--- config.mk ---
export PLATFORM = asap7
export DESIGN_NAME = rgb_to_gray_stream
export DESIGN_NICKNAME = d
export VERILOG_FILES = /design/src/rtl/img_pkg.sv /design/src/rtl/pix_coord_counter.sv /design/src/rtl/rgb_to_gray_stream.sv
export SDC_FILE = /design/constraint.sdc
export NUM_CORES = 1
export LEC_CHECK = 0
export BUFFER_PORTS_ARGS = -buffer_cell BUFx2_ASAP7_75t_R
export CELL_PAD_IN_SITES_DETAIL_PLACEMENT = 0
export CELL_PAD_IN_SITES_GLOBAL_PLACEMENT = 2
export CORE_UTILIZATION = 40
export CORNER = WC
export DETAILED_ROUTE_END_ITERATION = 10
export PLACE_DENSITY_LB_ADDON = 0.05
export SKIP_LAST_GASP = 1
export SYNTH_ARGS = -nofsm -noshare
export SYNTH_HDL_FRONTEND = slang
export SYNTH_SLANG_ARGS = --single-unit
--- constraint.sdc ---
# times in ps, capacitances in fF
create_clock -name clk -period 1340 [get_ports clk]
set_input_delay 268 -clock clk [delete_from_list [all_inputs] [get_ports clk]]
set_output_delay 268 -clock clk [all_outputs]
set_load 2 [all_outputs]
--- src/rtl/img_pkg.sv ---
// Shared pixel types and default geometry/weights for the gray feeder
// and the downstream edge detector.
package img_pkg;

  typedef logic [23:0] pixel_t;
  typedef logic [7:0]  gray_t;

  typedef struct packed {
    logic sol;
    logic eol;
    logic sof;
    logic eof;
  } marks_t;

  localparam int H_PIX_DEF = 640;
  localparam int V_PIX_DEF = 480;
  // Luma weights in 1/256 units; they must sum to 256 so white maps to 0xFF.
  localparam int W_R_DEF   = 77;
  localparam int W_G_DEF   = 150;
  localparam int W_B_DEF   = 29;

endpackage

--- src/rtl/pix_coord_counter.sv ---
// Column/row tracker for an accepted pixel stream; flags describe the pixel
// being accepted this cycle, sof_in forces that pixel to (0,0).
module pix_coord_counter
  import img_pkg::*;
#(
  parameter int H_PIX = H_PIX_DEF,
  parameter int V_PIX = V_PIX_DEF,
  parameter int CW    = $clog2(H_PIX),
  parameter int RW    = (V_PIX > 1) ? $clog2(V_PIX) : 1
) (
  input  logic          clk,
  input  logic          rst,
  input  logic          adv,
  input  logic          sof_in,
  output logic [CW-1:0] pos_col,
  output logic [RW-1:0] pos_row,
  output logic          sol,
  output logic          eol,
  output logic          sof,
  output logic          eof
);

  localparam logic [CW-1:0] COL_LAST = CW'(H_PIX - 1);
  localparam logic [RW-1:0] ROW_LAST = RW'(V_PIX - 1);

  logic [CW-1:0] col_q, col_d;
  logic [RW-1:0] row_q, row_d;

  always_comb begin
    pos_col = sof_in ? '0 : col_q;
    pos_row = sof_in ? '0 : row_q;
    col_d   = col_q;
    row_d   = row_q;
    if (adv) begin
      if (pos_col == COL_LAST) begin
        col_d = '0;
        row_d = (pos_row == ROW_LAST) ? '0 : pos_row + RW'(1);
      end else begin
        col_d = pos_col + CW'(1);
        row_d = pos_row;
      end
    end
  end

  assign sol = (pos_col == '0);
  assign eol = (pos_col == COL_LAST);
  assign sof = sol && (pos_row == '0);
  assign eof = eol && (pos_row == ROW_LAST);

  always_ff @(posedge clk) begin
    if (rst) begin
      col_q <= '0;
      row_q <= '0;
    end else begin
      col_q <= col_d;
      row_q <= row_d;
    end
  end

endmodule

--- src/rtl/rgb_to_gray_stream.sv ---
// RGB-to-luma converter feeding the edge detector: two-stage weighted-sum
// pipeline with ready/valid flow control and line/frame markers.
module rgb_to_gray_stream
  import img_pkg::*;
#(
  parameter int H_PIX = H_PIX_DEF,
  parameter int V_PIX = V_PIX_DEF,
  parameter int W_R   = W_R_DEF,
  parameter int W_G   = W_G_DEF,
  parameter int W_B   = W_B_DEF
) (
  input  logic   clk,
  input  logic   rst,
  input  pixel_t pix_in,
  input  logic   in_valid,
  input  logic   sof_in,
  output logic   in_ready,
  output pixel_t pix_out,
  output logic   out_valid,
  input  logic   out_ready,
  output logic   sol,
  output logic   eol,
  output logic   sof,
  output logic   eof
);

  localparam int CW = $clog2(H_PIX);
  localparam int RW = (V_PIX > 1) ? $clog2(V_PIX) : 1;

  logic          stall;
  logic          accept;
  marks_t        pos_marks;
  logic [CW-1:0] pos_col;
  logic [RW-1:0] pos_row;
  logic          unused_pos;

  logic          s1_valid_q, s1_valid_d;
  logic [15:0]   pr_q, pr_d, pg_q, pg_d, pb_q, pb_d;
  marks_t        s1_marks_q, s1_marks_d;
  logic          out_valid_q, out_valid_d;
  pixel_t        pix_q, pix_d;
  marks_t        out_marks_q, out_marks_d;
  logic [15:0]   sum;
  gray_t         y;

  assign stall    = out_valid_q & ~out_ready;
  assign in_ready = ~stall;
  assign accept   = in_valid & ~stall;

  pix_coord_counter #(
    .H_PIX (H_PIX),
    .V_PIX (V_PIX),
    .CW    (CW),
    .RW    (RW)
  ) u_coord (
    .clk     (clk),
    .rst     (rst),
    .adv     (accept),
    .sof_in  (sof_in),
    .pos_col (pos_col),
    .pos_row (pos_row),
    .sol     (pos_marks.sol),
    .eol     (pos_marks.eol),
    .sof     (pos_marks.sof),
    .eof     (pos_marks.eof)
  );

  // Raw position is exported by the counter for debug taps; only the flags travel down the pipe.
  assign unused_pos = ^{pos_col, pos_row};

  // Weights sum to 256, so the 16-bit sum cannot overflow (max 255*256).
  assign sum = pr_q + pg_q + pb_q;
  assign y   = sum[15:8];

  always_comb begin
    s1_valid_d  = s1_valid_q;
    pr_d        = pr_q;
    pg_d        = pg_q;
    pb_d        = pb_q;
    s1_marks_d  = s1_marks_q;
    out_valid_d = out_valid_q;
    pix_d       = pix_q;
    out_marks_d = out_marks_q;
    if (!stall) begin
      s1_valid_d  = accept;
      pr_d        = 16'(pix_in[23:16]) * 16'(W_R);
      pg_d        = 16'(pix_in[15:8])  * 16'(W_G);
      pb_d        = 16'(pix_in[7:0])   * 16'(W_B);
      s1_marks_d  = accept ? pos_marks : '0;
      out_valid_d = s1_valid_q;
      pix_d       = {y, y, y};
      out_marks_d = s1_valid_q ? s1_marks_q : '0;
    end
  end

  always_ff @(posedge clk) begin
    if (rst) begin
      s1_valid_q  <= 1'b0;
      pr_q        <= '0;
      pg_q        <= '0;
      pb_q        <= '0;
      s1_marks_q  <= '0;
      out_valid_q <= 1'b0;
      pix_q       <= '0;
      out_marks_q <= '0;
    end else begin
      s1_valid_q  <= s1_valid_d;
      pr_q        <= pr_d;
      pg_q        <= pg_d;
      pb_q        <= pb_d;
      s1_marks_q  <= s1_marks_d;
      out_valid_q <= out_valid_d;
      pix_q       <= pix_d;
      out_marks_q <= out_marks_d;
    end
  end

  assign out_valid = out_valid_q;
  assign pix_out   = pix_q;
  assign sol       = out_marks_q.sol;
  assign eol       = out_marks_q.eol;
  assign sof       = out_marks_q.sof;
  assign eof       = out_marks_q.eof;

endmodule

==> flow_summary.toml, run 1 <==
[status]
run_status = "finished, final reports clean"

[die]
dieWidth_um = 18.7
initial_utilization_pct = 40.8
num_io_pins = 59
die_y_um = 18.7
placementRows = 61
floorplan.die_area_um2 = 352
core_um2 = 275

[logic_synthesis]
synth_top_area_share_pct = 20.8
top_cell_type_by_total_area_after_synthesis = "DFFHQNx1"
number_of_distinct_library_cell_variants_in_the_gate_level_netlist_after_synthesis = 37
synth.ff_latch_count = 80
mappedNetlistArea_um2 = 112
syn_area_per_cell_um2 = 0.118
synth_top_flop_cell = "DFFHQNx1"
synthesis.instances = 952
async_flop_share_pct = 0
syn_nets = 1018
ys_seq_area_share_pct = 20.8
synthTopCellsByArea = "DFFHQNx1, XNOR2x2, BUFx2"
yosysWarningCount = 1

[placed_design]
globalplace.congestion = 0.557
placement.io_buffers = 58
detailed_place_hpwl_mm = 1.61

[drt]
overall_via_count_from_detail_route = 7439
routed_wirelength_mm = 2.07
drt-m2-wl_um = 920
wl_m3_mm = 1.01
route.detailed.wl_per_inst_um = 1.98
routed_via_density = 7.13
postRouteAntennaNets = 0
m4RoutedLength_um = 91
drtIter0Drc = 186
drc = 0
drt_first_pass_iters = 4

[worst_setup_path]
timing.critical_path.arrival_ps = 1171
cp_slowest_stage_delay_ps = 172
slowest_stage = "FAx1"
critPathKind = "in -> reg"
timing.critical_path.from_type = "primary input"
cp_max_fo = 16
cp_cell_sequence = "BUFx2 -> INVx1 -> FAx1 -> AND3x1 -> INVx1 -> FAx1 -> INVx1 -> XNOR2x2 -> OA211x2 -> OA211x2 -> OA31x2 -> XNOR2x2 -> OA211x2"
cp.required_ps = 1410
critPathCaptureType = "flip-flop"

[finish]
final.fill_count = 1416
num-nets-final = 983
antenna_cells_inserted = 0
layout.core_utilization_pct = 41.6
layout-drive-gt1-share_pct = 42.1
area.growth.synth_to_final_pct = 1.97

[global_routing]
globalRouteTotalUtil_pct = 7.28
grt-ovfl-total = 0
grt_pass1_vias = 7121
global_route_wire_length_before_repair_mm = 3.37
grt_max_degree = 68

[clock_tree]
cts-htree-levels = 3
clkSlewWorstSetupHoldPaths_ps = 39
root_buffer = "BUFx4"
max-clock-path-buffers = 2
cts_inserted_buffers = 9
worst_skew_pair.late_latency_ps = 97
cts_repair_resize_count = 0
cts_tree = "built"
clock-sinks = 80
hold_buffers = 0
cts_post_setup_buffers_inserted = 0

[timing]
final_number_of_hold_violating_endpoints = 0
whs_ps = 99.5
post-route-period-util_pct = 82.1
worst_slew_pin_slew_ps = 222
setup-violations-final = 0
timing.final.max_slew_violations = 0
fin_crit_ps = 1100
fmax_ghz = 0.909
timing.setup.tns_ps = 0
rsz0062_at_grt = "no"
worst_slew_margin_rel_pct = 30.7
clock-skew-final_ps = 7.98

[power]
p_per_area_nw_per_um2 = 2510
p_total_w = 0.000287
max-vdd-ir-drop_mv = 1.21
p_leak_nw = 1260

[job]
max-cap-violations = 0

[worst_hold_path]
hp-class = "reg -> reg"
area by class of cell:
cell class / instances / area (µm²) / share of cell area (%)
Tap cell: 122 / 3.56 / 3.11
Timing Repair Buffer: 62 / 4.56 / 3.99
Multi-Input combinational cell: 651 / 76.0 / 66.5
Inverter: 113 / 4.99 / 4.36
Clock inverter: 6 / 0.831 / 0.726
Sequential cell: 80 / 23.3 / 20.4
Clock buffer: 10 / 1.12 / 0.981
per-stage QoR:
step,std cells,setup WS [ps],cell area [µm²]
detailed placement,1028,137,112
CTS,1044,241,114
finish,1044,240,114
global route,1044,196,114
global placement,1028,153,112
floorplan,952,245,112
critical path, delay by kind of cell:
kind	cells	cell delay, ps
AOI/OAI and AO/OA	4	178
adders and majority gates	2	333
and+or+nand+nor	1	67
buffers and inverters	4	209
xor gates and xnor gates	2	112
cells in the mapped netlist (16+ instances only):
cell type,number
AO21x1,49
AND2x2,59
OA211x2,48
AND4x1,16
MAJx2,21
NAND2x1,57
OR2x2,23
FAx1,37
NOR2x1,38
BUFx2,106
XNOR2x2,55
AND3x1,38
XOR2x2,44
DFFHQNx1,80
OR3x1,30
OA21x2,48
INVx1,113
metal layers:
metal	track usage, %	vias up	share of wire (%)
M1	-	2983	-
M2	17.8	4193	44
M3	14.7	222	49
M4	1.46	41	4.4
M5	1.40	0	2.1
M6	0	0	0
M7	0	-	0
path summary, 6_finish.rpt:
path	depth (start not counted)	endpoint	from	slack, ps
worst min register to register	2	pr_q[11]	pr_q[11]	99
worst max-delay path	13	pr_q[13]	pix_in[20]	240
worst min-delay path	2	pr_q[11]	pr_q[11]	99
worst max register to register	9	u_coord.row_q[6]	u_coord.col_q[3]	581
kinds of logic (layout without fill, tap and decap cells):
group,count (synthesis),in the layout,share of synthesized area (%)
compound gates,208,208,21.2
xor+xnor,99,99,14.1
fa+ha+maj,58,58,9.19
flops,80,80,20.8
simple gates,286,286,23.3
buf+inv,221,191,11.4
flip-flops by register name, indices dropped and copies added (netlist names):
name,cells
pg_q,15
sof,1
s1_valid_q,1
s1_marks_q,4
pb_q,13
pr_q,15
eol,1
pix_out,8
sol,1
eof,1
u_coord.row_q,9
u_coord.col_q,10
out_valid,1
placed cells by master (no fill, tap or decap), types with 9 or more instances in the layout:
cell,n
AND2x2,59
AND3x1,38
AND4x1,16
AO21x1,49
AO221x1,9
AOI21x1,12
BUFx2,61
BUFx4,9
DFFHQNx1,80
FAx1,37
INVx1,111
MAJx2,21
NAND2x1,57
NOR2x1,38
OA211x2,48
OA21x2,48
OR2x2,23
OR3x1,30
OR4x1,12
XNOR2x2,55
XOR2x2,44
power breakdown:
group          switching, W   total, W  leakage (nW)  internal (W)
sequential       0.00000527  0.0000768           220     0.0000714
clock             0.0000219  0.0000363          29.6     0.0000143
combinational     0.0000781   0.000174          1010     0.0000953
Power figures use the tool's default switching activity.
==> inputs of run 2 (changes only) <==
Settings changed: ABC_AREA from default to 1, CORE_UTILIZATION 40 to 36.
Clock period 1340 ps to 960 ps, I/O delays scaled along.
==> flow_summary.toml, run 2 <==
[logic_synthesis]
ys_seq_area_share_pct = 20.3
number_of_distinct_library_cell_variants_in_the_gate_level_netlist_after_synthesis = 42
mappedNetlistArea_um2 = 115
synth.ff_latch_count = 80
yosysWarningCount = 1
synthXorXnorAreaFrac_pct = 11.2
top_cells_by_count_synth = "INVx1, NOR2x1, DFFHQNx1, NAND2x1, OA21x2"
synthesis.instances = 1017
synth_top_flop_cell = "DFFHQNx1"
synthAdderAreaFrac_pct = 7.48
library_cell_with_the_highest_instance_count_after_synthesis = "INVx1"
synth_simple_gate_area_share_pct = 23.9
syn_nets = 1083
syn_area_per_cell_um2 = 0.113
synthTopCellsByArea = "DFFHQNx1, XOR2x2, AOI21x1"
synth_top_area_share_pct = 20.3
async_flop_share_pct = 0
main_combinational_cell_family_by_area_after_synthesis = "compound AO/OA/AOI/OAI gates"
top_cell_type_by_total_area_after_synthesis = "DFFHQNx1"
synth-compound-area-share_pct = 25.7

[clock_tree]
cts_inserted_buffers = 9
cts_repair_resize_count = 0
hold_buffers = 0
cts_tree = "built"
max-clock-path-buffers = 2
cts-htree-levels = 3
cts_post_setup_buffers_inserted = 0
worst_skew_pair.late_latency_ps = 99
clock-sinks = 80
root_buffer = "BUFx4"
clkSlewWorstSetupHoldPaths_ps = 41

[placed_design]
globalplace.congestion = 0.541
placement.io_buffers = 58
numPlacedInstances = 1156
detailed_place_hpwl_mm = 1.85

[power]
max-vdd-ir-drop_mv = 1.09
cell_internal_pwr_w = 0.000259
seq_pwr_share_pct = 24.2
power.net_switching_w = 0.000174
sw_frac_of_total_pct = 40.0
p_leak_nw = 1320
pwr-share-clk_pct = 14.9
p_comb_share_pct = 60.9
p_per_area_nw_per_um2 = 3580

[drt]
drtIter0Drc = 150
overall_via_count_from_detail_route = 7549
drc = 0
drt-m2-wl_mm = 1.07
drt_first_pass_iters = 4
m4RoutedLength_um = 82
route.detailed.wl_per_inst_um = 1.92
wl_m3_mm = 1.06
routed_via_density = 6.44
routed_wirelength_mm = 2.25
postRouteAntennaNets = 0

[worst_setup_path]
cp_max_fo = 5
cp.required_ps = 1030
timing.critical_path.arrival_ps = 899
timing.reg2reg.worst_path_depth = 9
critPathKind = "in -> reg"
critPathCaptureType = "flip-flop"
timing.critical_path.from_type = "primary input"

[worst_hold_path]
hp-class = "reg -> reg"
hold_path_stages = 2

[finish]
final.fill_count = 1717
antenna_cells_inserted = 0
largest_registers = "pg_q x15, pr_q x15, pb_q x13"
layoutNonFillerInstCount = 1172
layout-drive-gt1-share_pct = 30.2
num-nets-final = 1103
layout.cells.most_common = "INVx1"
area.growth.synth_to_final_pct = 5.52
layout_common_cells = "INVx1, NOR2x1, DFFHQNx1"
layout.core_utilization_pct = 38.8

[timing]
clock-skew-final_ps = 7.44
setup-violations-final = 0
worst_slew_margin_rel_pct = 21.9
worst_slew_pin_slew_ps = 250
timing.setup.tns_ps = 0
fmax_ghz = 1.21
whs_ps = 98.0
rsz0062_at_grt = "no"
timing.final.max_slew_violations = 0
post-route-period-util_pct = 86.3
final_number_of_hold_violating_endpoints = 0
fin_crit_ps = 829

[die]
die_y_um = 19.9
initial_utilization_pct = 36.8
dieWidth_um = 19.9
floorplan.die_area_um2 = 395
num_io_pins = 59
placementRows = 65
core_um2 = 313

[global_routing]
grt-ovfl-total = 0
grt_pass1_vias = 7137
grt_max_degree = 67
global_route_wire_length_before_repair_mm = 3.62
globalRouteTotalUtil_pct = 7.24

[status]
run_status = "finished, final reports clean"

[job]
max-cap-violations = 0
## run 2: worst paths after layout
kind	slack, ps	startpoint	endpoint
worst max-delay path	131	pix_in[3]	pb_q[11]
worst min-delay path	98	pr_q[11]	pr_q[11]
worst max register to register	369	pg_q[6]	pix_out[15]
worst min register to register	98	pr_q[11]	pr_q[11]
## run 2: metrics by stage
step	setup WS (ps)	cell area, µm²	power [W]
after floorplan	79.8	115	0.000347
after global placement	32.4	119	0.000377
after detailed placement	29.0	119	0.000376
after CTS	130	121	0.000440
after global routing	113	121	0.000455
final	131	121	0.000434
## run 2: cell families (layout without fill, tap and decap cells)
family | Yosys count | count (layout)
compound gates | 279 | 279
xor+xnor | 80 | 80
fa+ha+maj | 45 | 45
buf+inv | 242 | 267
flops | 80 | 80
simple gates | 291 | 291
## run 2: final cells by class
type | count | area (µm²) | area share (%)
repair buffers | 66 | 4.87 | 4.01
clock buffers | 13 | 2.07 | 1.71
well taps | 130 | 3.79 | 3.12
flip-flops and latches | 80 | 23.3 | 19.2
clock inverters | 3 | 0.496 | 0.409
inverters | 185 | 8.19 | 6.75
multi-input cells | 695 | 78.6 | 64.8
## run 2: routing by layer
layer / vias to the layer above / track usage [%]
M4: 29 / 1.35
M5: 2 / 1.53
M6: 0 / 0
M2: 4197 / 18.2
M3: 153 / 14.0
M7: - / 0
M1: 3168 / -
## run 2: power groups by stage
stage	clock [W]	sequential (W)	combinational (W)
after detailed placement	0	0.000109	0.000268
after floorplan	0	0.000108	0.000239
after global routing	0.0000685	0.000106	0.000281
after global placement	0	0.000108	0.000268
after CTS	0.0000662	0.000105	0.000268
final	0.0000649	0.000105	0.000264
## run 2: critical path: stages
cell     delay (ps)
BUFx2            38
INVx1            33
FAx1             72
INVx1            31
XOR2x2           60
FAx1            159
FAx1             93
MAJx2            63
MAJx2            37
AND2x2           30
OA21x2           30
XOR2x2           41
AOI21x1          18
